## config.mk

```make
export PLATFORM = ihp-sg13g2
export DESIGN_NAME = controlador_varredura
export DESIGN_NICKNAME = d
export VERILOG_FILES = /design/src/rtl/controlador_varredura.sv
export SDC_FILE = /design/constraint.sdc
export NUM_CORES = 1
export LEC_CHECK = 0
export BUFFER_PORTS_ARGS = -buffer_cell sg13g2_buf_1
export CORE_MARGIN = 17
export CORE_UTILIZATION = 57
export DETAILED_ROUTE_END_ITERATION = 7
export PLACE_DENSITY = 0.91
export SKIP_LAST_GASP = 1
export SLEW_MARGIN = 10
export SYNTH_ARGS = -nofsm -noshare
export SYNTH_HDL_FRONTEND = slang
export SYNTH_SLANG_ARGS = --single-unit
export TNS_END_PERCENT = 50
```

## constraint.sdc

```tcl
create_clock -name clk -period 1.2 [get_ports clk]
set_input_delay 0.3 -clock clk [delete_from_list [all_inputs] [get_ports clk]]
set_output_delay 0.3 -clock clk [all_outputs]
set_load 0.01 [all_outputs]
```

## src/rtl/controlador_varredura.sv

```systemverilog
// Column scan controller for the 7x5 LED matrix: column index/enable generation
// plus a double-buffered frame store that only swaps at the frame boundary.
module controlador_varredura #(
  parameter int DIV_COLUNA = 1000,
  parameter int APAGAMENTO = 2
) (
  input  logic        clk,
  input  logic        rst_n,
  input  logic        habilita,
  input  logic [34:0] quadro_in,
  input  logic        quadro_valido,
  output logic        quadro_pronto,
  output logic [2:0]  contador,
  output logic        enable,
  output logic [6:0]  mapa0,
  output logic [6:0]  mapa1,
  output logic [6:0]  mapa2,
  output logic [6:0]  mapa3,
  output logic [6:0]  mapa4,
  output logic        fim_quadro
);

  localparam int PW = (DIV_COLUNA > 1) ? $clog2(DIV_COLUNA) : 1;
  localparam logic [PW-1:0] P_ULTIMO = PW'(DIV_COLUNA - 1);
  localparam logic [PW-1:0] P_APAG   = PW'(APAGAMENTO);

  typedef enum logic [1:0] {
    DESLIGADO,
    APAGADO,
    ACESO
  } estado_t;

  estado_t       r_estado;
  estado_t       w_proxEstado;
  logic [PW-1:0] r_prescaler;
  logic [PW-1:0] w_proxPrescaler;
  logic [PW-1:0] w_prescalerInc;
  logic [2:0]    r_contador;
  logic [2:0]    w_proxContador;
  logic          r_fim;
  logic          w_proxFim;
  logic          r_pend;
  logic [34:0]   r_sombra;
  logic [34:0]   r_quadro;
  logic          w_tick;
  logic          w_aceita;
  logic          w_troca;

  assign w_prescalerInc = r_prescaler + 1'b1;
  assign w_tick         = (r_prescaler == P_ULTIMO) && habilita;

  always_ff @(posedge clk or negedge rst_n) begin
    if (!rst_n) begin
      r_estado    <= DESLIGADO;
      r_prescaler <= '0;
      r_contador  <= 3'd0;
      r_fim       <= 1'b0;
    end else begin
      r_estado    <= w_proxEstado;
      r_prescaler <= w_proxPrescaler;
      r_contador  <= w_proxContador;
      r_fim       <= w_proxFim;
    end
  end

  // Dropping habilita abandons the current column outright, whatever the state.
  always_comb begin
    w_proxEstado    = r_estado;
    w_proxPrescaler = r_prescaler;
    w_proxContador  = r_contador;
    w_proxFim       = 1'b0;
    if (!habilita) begin
      w_proxEstado    = DESLIGADO;
      w_proxPrescaler = '0;
      w_proxContador  = 3'd0;
    end else begin
      case (r_estado)
        DESLIGADO: begin
          w_proxEstado    = APAGADO;
          w_proxPrescaler = '0;
        end
        APAGADO: begin
          w_proxPrescaler = w_prescalerInc;
          if (w_prescalerInc >= P_APAG) begin
            w_proxEstado = ACESO;
          end
        end
        ACESO: begin
          if (w_tick) begin
            w_proxEstado    = APAGADO;
            w_proxPrescaler = '0;
            w_proxContador  = (r_contador == 3'd4) ? 3'd0 : r_contador + 3'd1;
            w_proxFim       = (r_contador == 3'd4);
          end else begin
            w_proxPrescaler = w_prescalerInc;
          end
        end
        default: begin
          w_proxEstado    = DESLIGADO;
          w_proxPrescaler = '0;
          w_proxContador  = 3'd0;
        end
      endcase
    end
  end

  // Accept and swap are mutually exclusive through r_pend, so a frame offered
  // on the swap cycle waits one clock for quadro_pronto.
  assign w_aceita = quadro_valido && !r_pend;
  assign w_troca  = r_pend && ((r_estado == DESLIGADO) ||
                               ((r_estado == ACESO) && w_tick && (r_contador == 3'd4)));

  always_ff @(posedge clk or negedge rst_n) begin
    if (!rst_n) begin
      r_pend   <= 1'b0;
      r_sombra <= '0;
      r_quadro <= '0;
    end else if (w_aceita) begin
      r_pend   <= 1'b1;
      r_sombra <= quadro_in;
    end else if (w_troca) begin
      r_pend   <= 1'b0;
      r_quadro <= r_sombra;
    end
  end

  assign quadro_pronto = !r_pend;
  assign contador      = r_contador;
  assign enable        = (r_estado == ACESO);
  assign fim_quadro    = r_fim;
  assign mapa0         = r_quadro[34:28];
  assign mapa1         = r_quadro[27:21];
  assign mapa2         = r_quadro[20:14];
  assign mapa3         = r_quadro[13:7];
  assign mapa4         = r_quadro[6:0];

endmodule
```

==> parameters.txt, run 1 <==
Parameter                              Value

Outcome
  Outcome    complete, but fails checks
  Violated checks    fanout limit

Logic synthesis
  Post-synth top area share    0.507
  Synth unique cells    32
  Post-Synthesis Net Count    506
  Ranking of synthesized cells by area    sg13g2_dfrbpq_1 (51%), sg13g2_nand4_1 (10%), sg13g2_mux2_1 (7.6%)
  Complex-gate fraction of the synthesized area    0.0498
  Count of state elements after synthesis    87
  Share of synthesized cell area in and, or, nand and nor gates    0.269
  Cell types with the highest counts after synthesis    sg13g2_dfrbpq_1 (87), sg13g2_nand4_1 (77), sg13g2_nand2_1 (41), sg13g2_nand3_1 (41), sg13g2_o21ai_1 (40)
  Sequential share of the synthesized area    0.507
  Synth Flop Type    sg13g2_dfrbpq_1
  Multiplexer share of the synthesized area    0.0755
  Syn. warnings    1
  Synthesized netlist cell count    467
  Area of the mapped netlist    0.00841 mm^2
  Mean cell area of the mapped netlist    18.0 um^2
  Dominant combinational cell family by area after synthesis    simple AND/OR/NAND/NOR gates
  Synth area leader    sg13g2_dfrbpq_1
  Cell with the most instances after synthesis    sg13g2_dfrbpq_1
  XOR/XNOR Fraction of Synth Area    0.0173

Die
  Width of the chip    155 um
  Starting utilization of the core area    0.593
  Number of core rows    31
  Height of the die    155 um
  Full die area    0.0242 mm^2
  Placeable core area    0.0142 mm^2
  Number of primary I/O pins    80
  Number of well-tap cells placed    0

Final layout
  Inserted Diodes    0
  Final net count    651
  Utilization after layout    0.695
  Fraction of layout cells with a size suffix above 1    0.113
  Area Growth Syn to Fin    17.2%

GRT
  Wire length of the first global-routing pass    28.3 mm
  Maximum number of pins on one net before global-route repair    17
  Global-route congestion overflow total    0
  Number of antenna violations at the first check in global routing    0
  Global routing usage summed across all routing layers    0.102
  Vias in the first global route    4177

Timing
  Setup slack after layout    38.6 ps
  Time the final worst path needs with I/O delays and setup    1160 ps
  Worst hold slack across all endpoints    149 ps
  Slew at the pin closest to its max-slew limit    252 ps
  Total count of hold-check failures in the final report    0
  Final Cycle Share    0.968
  Number of failing setup endpoints in the final timing report    0
  Achievable clock frequency    861 MHz
  Number of max-fanout violations in the final report    1
  Max-slew headroom    0.900
  Final count of pins violating max slew    0
  Maximum clock skew at final layout    6.86 ps

Clocking
  Maximum count of clock buffers along a single path    2
  Library cell used as clock root buffer    sg13g2_buf_4
  Latest clock arrival within the worst-skew pair    340 ps
  CTS tree    done
  Cts bufs inserted    17
  Post-CTS clock slew at the launch and capture registers of the worst setup and hold paths    40 ps
  Number of levels in the clock H-tree    4
  Number of sinks handled by clock tree synthesis    87

Worst setup path
  Most Frequent Cell on Critical Path    sg13g2_nand4_1
  Crit end category    flip-flop
  Chain of cells forming the critical path    nor2b_2 > and4_2 > buf_4 > buf_8 > nand4_1 > nand4_1
  Arr. time, crit path    1370 ps
  Critical path start-end classification    flip-flop to flip-flop
  Slowest cell on crit path    sg13g2_and4_2
  Launching point of the worst reg2reg path    contador[2]
  Required time at the endpoint of the critical path    1410 ps
  Beginning of the critical path    contador[2]
  Maximum fanout along the worst path    8
  Cell type group with the largest total delay on the critical path    simple AND/OR/NAND/NOR gates
  CP Buf/Inv Count    2
  Type of element launching the critical path    flip-flop
  Largest stage delay on the critical path    240 ps

Drt
  Wirelength, routed    18.0 mm
  Detailed-route DRC error count    0
  Number of search-and-repair iterations in the first detailed-routing pass    4
  Drt first-iter violations    444
  Count of vias placed by the detailed router    4292
  Routed WL per cell    29.0 um
  Average vias per placed instance    6.93
  Number of routed nets with antenna violations    0

Placed design
  Post-detailed-placement half-perimeter wirelength    13.9 mm
  Global placement routability congestion    0.511
  Setup slack at placement    -83.3 ps
  Port buffer count    79

Power
  Maximum vdd ir drop    0.0135 V
  Pwr dens    1190 mW/mm^2
  Static leakage    0.344 uW

Min path
  Min-delay src    quadro_in[7]
  Min-Delay Path Class    input port to flip-flop

Run
  MaxCap Viol Count    0
per-stage QoR:
stage	power, uW	instance area, um^2	setup TNS, ps	std cells
floorplan	8530	8410	0	467
global placement	9610	9370	0	591
detailed placement	9920	9380	-884	592
CTS	11700	9820	0	618
global route	12400	9850	-6.08	619
finish	11800	9850	0	619
area by class of cell:
class,count,area (um^2)
fillers,627,4320
flip-flops and latches,87,4270
multi-input cells,329,3470
repair buffers,172,1630
clock buffers,17,392
clock inverters,9,49.0
inverters,5,38.1
worst paths after layout:
path | end | slack (ps) | cells past startpoint
worst max-delay path | r_quadro[5] | 40 | 6
worst min-delay path | r_sombra[7] | 150 | 2
worst max register to register | r_quadro[5] | 40 | 6
worst min register to register | r_sombra[17] | 340 | 1
max in group asynchronous | r_sombra[8] | 310 | 4
min in group asynchronous | r_prescaler[5] | 340 | 1
cell families after synthesis:
logic type	Yosys count
XOR/XNOR	10
multiplexers	35
AND/OR/NAND/NOR	239
buffers and inverters	51
flip-flops	87
AO/OA/AOI/OAI	45
routing by layer:
layer / vias up / global-route usage / routed length (um)
Metal4: 0 / 0.00302 / 1290
Metal1: 2059 / - / -
Metal2: 1964 / 0.279 / 9570
Metal5: - / 0 / 0
Metal3: 269 / 0.143 / 7110
cell usage in the layout, fill, tap and decap left out, types with 6 or more instances in the layout:
cell type          n
sg13g2_nand2_1    40
sg13g2_buf_1     133
sg13g2_buf_2      11
sg13g2_dfrbpq_1   84
sg13g2_xnor2_1     6
sg13g2_nor2b_1    37
sg13g2_nor3_1      7
sg13g2_nor2_1     16
sg13g2_o21ai_1    40
sg13g2_buf_4      11
sg13g2_inv_1      12
sg13g2_buf_8      34
sg13g2_nand3_1    41
sg13g2_nand4_1    77
sg13g2_mux2_1     35
power breakdown:
part	internal, uW	switching, uW
Combinational	1690	1950
Clock	1030	745
Sequential	5670	690
flip-flops by register name, summed over array words and instances, names as in the netlist:
signal       cells
fim_quadro       1
r_pend           1
r_quadro        35
r_estado         2
contador         3
r_sombra        35
r_prescaler     10
what timing repair did:
item,CTS,global route
gates cloned,0,0
gates resized for setup,1,11
setup buffers,0,1
pin swaps,0,4
endpoints found under the hold margin,0,0
hold buffers,0,0
setup endpoints to repair,1,29
Note: power is estimated with default switching activity, not from simulation.
==> run 2: changes to the inputs <==
--- a/config.mk
+++ b/config.mk
@@ -5,11 +5,13 @@
 export SDC_FILE = /design/constraint.sdc
 export NUM_CORES = 1
 export LEC_CHECK = 0
+export ABC_AREA = 1
 export BUFFER_PORTS_ARGS = -buffer_cell sg13g2_buf_1
 export CORE_MARGIN = 17
-export CORE_UTILIZATION = 57
+export CORE_UTILIZATION = 54
 export DETAILED_ROUTE_END_ITERATION = 7
-export PLACE_DENSITY = 0.91
+export PLACE_DENSITY = 0.9
+export REMOVE_ABC_BUFFERS = 1
 export SKIP_LAST_GASP = 1
 export SLEW_MARGIN = 10
 export SYNTH_ARGS = -nofsm -noshare
==> run 2 against run 1 <==
The flow finishes with violations (fanout limit, setup timing). Via count shrank 30%. Fmax shrank 14%. Final area shrank 17%. Combinational power shrank 22%. First-iteration DRC count shrank 45%. Sequential power shrank 5.3%. Utilization grew 0.76 points. Clock-buffer cell count is the same. Clock power is essentially flat. Largest power group unchanged.
==> parameters.txt, run 2 <==
Parameter                              Value

Outcome
  Outcome    complete, but fails checks (unchanged)
  Violated checks    fanout limit, setup timing (was fanout limit)

Timing
  Number of max-fanout violations in the final report    1 (unchanged)
  RSZ-0062 raised after global routing    yes
  Time the final worst path needs with I/O delays and setup    1340 ps (was 1160 ps)
  Setup slack after layout    -143 ps (was 38.6 ps)
  Worst hold slack across all endpoints    140 ps (was 149 ps)
  Final Cycle Share    1.12 (was 0.968)
  Achievable clock frequency    745 MHz (was 861 MHz)
  Number of failing setup endpoints in the final timing report    37 (was 0)
  Maximum clock skew at final layout    2.87 ps (was 6.86 ps)
  Max-slew headroom    0.905 (was 0.900)
  Final count of pins violating max slew    0 (unchanged)
  Total count of hold-check failures in the final report    0 (unchanged)
  Slew at the pin closest to its max-slew limit    239 ps (was 252 ps)

Die
  Number of core rows    28 (was 31)
  Height of the die    145 um (was 155 um)
  Starting utilization of the core area    0.570 (was 0.593)
  Placeable core area    0.0117 mm^2 (was 0.0142 mm^2)
  Full die area    0.0210 mm^2 (was 0.0242 mm^2)
  Number of well-tap cells placed    0 (unchanged)
  Number of primary I/O pins    80 (unchanged)
  Width of the chip    145 um (was 155 um)

Final layout
  Area Growth Syn to Fin    23.3% (was 17.2%)
  Most common library cell in the layout ignoring fill and taps    sg13g2_buf_1 (unchanged)
  Non-filler instance count after layout    526 (was 619)
  Final net count    558 (was 651)
  Fraction of layout cells with a size suffix above 1    0.106 (was 0.113)
  Most frequent cells in the layout    sg13g2_buf_1 (125), sg13g2_dfrbpq_1 (85), sg13g2_inv_1 (55), sg13g2_nor2_1 (54), sg13g2_nand2_1 (45) (was sg13g2_buf_1 (133), sg13g2_dfrbpq_1 (84), sg13g2_nand4_1 (77), sg13g2_nand3_1 (41))
  Fill cell count    499 (was 627)
  Inserted Diodes    0 (unchanged)
  Largest registers    r_quadro: 35 flops, r_sombra: 35 flops, r_prescaler: 10 flops (unchanged)
  Utilization after layout    0.703 (was 0.695)

Logic synthesis
  Cell with the most instances after synthesis    sg13g2_dfrbpq_1 (unchanged)
  Mean cell area of the mapped netlist    18.4 um^2 (was 18.0 um^2)
  Post-synth top area share    0.640 (was 0.507)
  Synth unique cells    20 (was 32)
  Count of state elements after synthesis    87 (unchanged)
  Ranking of synthesized cells by area    sg13g2_dfrbpq_1 (64%), sg13g2_nor2_1 (5.9%), sg13g2_a21oi_1 (5.9%) (was sg13g2_dfrbpq_1 (51%), sg13g2_nand4_1 (10%), sg13g2_mux2_1 (7.6%))
  Synth area leader    sg13g2_dfrbpq_1 (unchanged)
  Multiplexer share of the synthesized area    0 (was 0.0755)
  Complex-gate fraction of the synthesized area    0.109 (was 0.0498)
  Synth Flop Type    sg13g2_dfrbpq_1 (unchanged)
  Sequential share of the synthesized area    0.640 (was 0.507)
  Cell types with the highest counts after synthesis    sg13g2_dfrbpq_1 (87), sg13g2_nor2_1 (54), sg13g2_inv_1 (48) (was sg13g2_dfrbpq_1 (87), sg13g2_nand4_1 (77), sg13g2_nand2_1 (41), sg13g2_nand3_1 (41), sg13g2_o21ai_1 (40))
  Syn. warnings    1 (unchanged)
  XOR/XNOR Fraction of Synth Area    0.0131 (was 0.0173)
  Dominant combinational cell family by area after synthesis    simple AND/OR/NAND/NOR gates (unchanged)
  Synthesized netlist cell count    363 (was 467)
  Share of synthesized cell area in and, or, nand and nor gates    0.149 (was 0.269)
  Area of the mapped netlist    0.00666 mm^2 (was 0.00841 mm^2)

Worst setup path
  Register-to-Register Setup Slack    -140 ps (was 40 ps)
  Slowest cell on crit path    sg13g2_dfrbpq_2 (was sg13g2_and4_2)
  Required time at the endpoint of the critical path    1390 ps (was 1410 ps)
  Arr. time, crit path    1540 ps (was 1370 ps)
  Critical path start-end classification    flip-flop to flip-flop (unchanged)
  Type of element launching the critical path    flip-flop (unchanged)
  Launching point of the worst reg2reg path    r_prescaler[6] (was contador[2])
  Crit end category    flip-flop (unchanged)
  Chain of cells forming the critical path    nand2_2 > inv_2 > nand3_1 > nor3_2 > nand3_1 > o21ai_1 > nand2_2 > buf_2 > buf_8 > buf_16 > o21ai_1 (was nor2b_2 > and4_2 > buf_4 > buf_8 > nand4_1 > nand4_1)
  Maximum fanout along the worst path    8 (unchanged)
  Largest stage delay on the critical path    190 ps (was 240 ps)
  Destination of the worst register-to-register timing path    r_quadro[3] (was r_quadro[5])
  Cells on worst reg2reg path    11 (was 6)

Drt
  Count of vias placed by the detailed router    3003 (was 4292)
  Metal2 wire length    6.86 mm (was 9.57 mm)
  Number of search-and-repair iterations in the first detailed-routing pass    4 (unchanged)
  Total Metal4 wirelength after detailed routing    516 um (was 1.29 mm)
  Metal3 wire length    5.23 mm (was 7.11 mm)
  Drt first-iter violations    244 (was 444)
  Average vias per placed instance    5.71 (was 6.93)
  Detailed-route DRC error count    0 (unchanged)
  Routed WL per cell    24.0 um (was 29.0 um)
  Wirelength, routed    12.6 mm (was 18.0 mm)
  Uppermost routed layer    Metal4 (unchanged)
  Number of routed nets with antenna violations    0 (unchanged)

Clocking
  Library cell used as clock root buffer    sg13g2_buf_4 (unchanged)
  Hold buffer count at cts    0 (unchanged)
  Number of sinks handled by clock tree synthesis    87 (unchanged)
  Cts bufs inserted    17 (unchanged)
  Maximum count of clock buffers along a single path    2 (unchanged)
  CTS tree    done (unchanged)
  Latest clock arrival within the worst-skew pair    330 ps (was 340 ps)
  Number of levels in the clock H-tree    4 (unchanged)
  Post-CTS clock slew at the launch and capture registers of the worst setup and hold paths    30 ps (was 40 ps)

GRT
  Vias in the first global route    3048 (was 4177)
  Wire length of the first global-routing pass    19.8 mm (was 28.3 mm)
  Maximum number of pins on one net before global-route repair    17 (unchanged)
  Global-route congestion overflow total    0 (unchanged)
  Global routing usage summed across all routing layers    0.0828 (was 0.102)
  Number of antenna violations at the first check in global routing    0 (unchanged)

Placed design
  Port buffer count    79 (unchanged)
  Global placement routability congestion    0.524 (was 0.511)
  Count of placed standard cells including taps    489 (was 592)
  Post-detailed-placement half-perimeter wirelength    9.51 mm (was 13.9 mm)

Power
  Pwr dens    1290 mW/mm^2 (was 1190 mW/mm^2)
  Maximum vdd ir drop    0.0188 V (was 0.0135 V)
  Static leakage    0.281 uW (was 0.344 uW)

Min path
  Min-delay src    quadro_in[34] (was quadro_in[7])
  Min-Delay Path Class    input port to flip-flop (unchanged)
  Min-Delay Endpoint    r_sombra[34] (was r_sombra[7])
  Worst hold path depth    3 (was 2)

Run
  MaxCap Viol Count    0 (unchanged)
run 2: cell type report:
type	instances	area, um^2	area share
Inverter	48	265	0.0323
Sequential cell	87	4270	0.519
Clock buffer	17	392	0.0477
Multi-Input combinational cell	212	1810	0.221
Clock inverter	9	49.0	0.00597
Timing Repair Buffer	153	1430	0.174
run 2: worst max-delay path by stage:
stage | start | end | slack [ps] | depth (start not counted)
after floorplan | quadro_valido | r_sombra[0] | -350 | 3
after global placement | habilita | r_quadro[3] | -50 | 9
after detailed placement | habilita | r_quadro[31] | -270 | 10
after CTS | r_prescaler[7] | r_quadro[8] | -170 | 11
after global routing | r_prescaler[6] | r_quadro[3] | -260 | 11
final | r_prescaler[6] | r_quadro[3] | -140 | 11
run 2: kinds of logic after synthesis:
group                  Yosys count
AND/OR/NAND/NOR                126
flip-flops                      87
buffers and inverters           64
AO/OA/AOI/OAI                   80
XOR/XNOR                         6
run 2: critical path, delay by kind of cell (launching register included):
| family | cells | cell delay (ps) |
|---|---|---|
| and+or+nand+nor | 5 | 500 |
| buffers and inverters | 4 | 310 |
| AOI/OAI and AO/OA | 2 | 210 |
| DFF | 1 | 190 |
run 2: metrics by stage:
stage | area [um^2] | worst slack [ps] | total power [uW] | setup TNS [ps]
6_report | 8210 | -143 | 10600 | -3860
4_1_cts | 8050 | -165 | 10400 | -4270
3_3_place_gp | 7450 | -54.1 | 8190 | -1140
2_1_floorplan | 6330 | -348 | 7230 | -23780
3_5_place_dp | 7470 | -266 | 8390 | -4800
5_1_grt | 8210 | -261 | 11100 | -8790
run 2: what timing repair did:
action / 4_1_cts / 5_1_grt
setup endpoints to repair: 36 / 44
gates cloned: 0 / 0
setup buffers: 5 / 6
resized for setup: 14 / 14
pin swaps: 9 / 12
run 2: routing by layer:
layer | global-route usage | vias up
Metal1 | - | 1553
Metal2 | 0.221 | 1357
Metal3 | 0.123 | 93
Metal4 | 0 | 0
Metal5 | 0 | -
run 2: where the power goes:
part           switching, uW  total [uW]  internal [uW]
sequential               344        6020           5670
clock                    719        1750           1030
combinational           1550        2840           1290
total                   2620       10600           7990
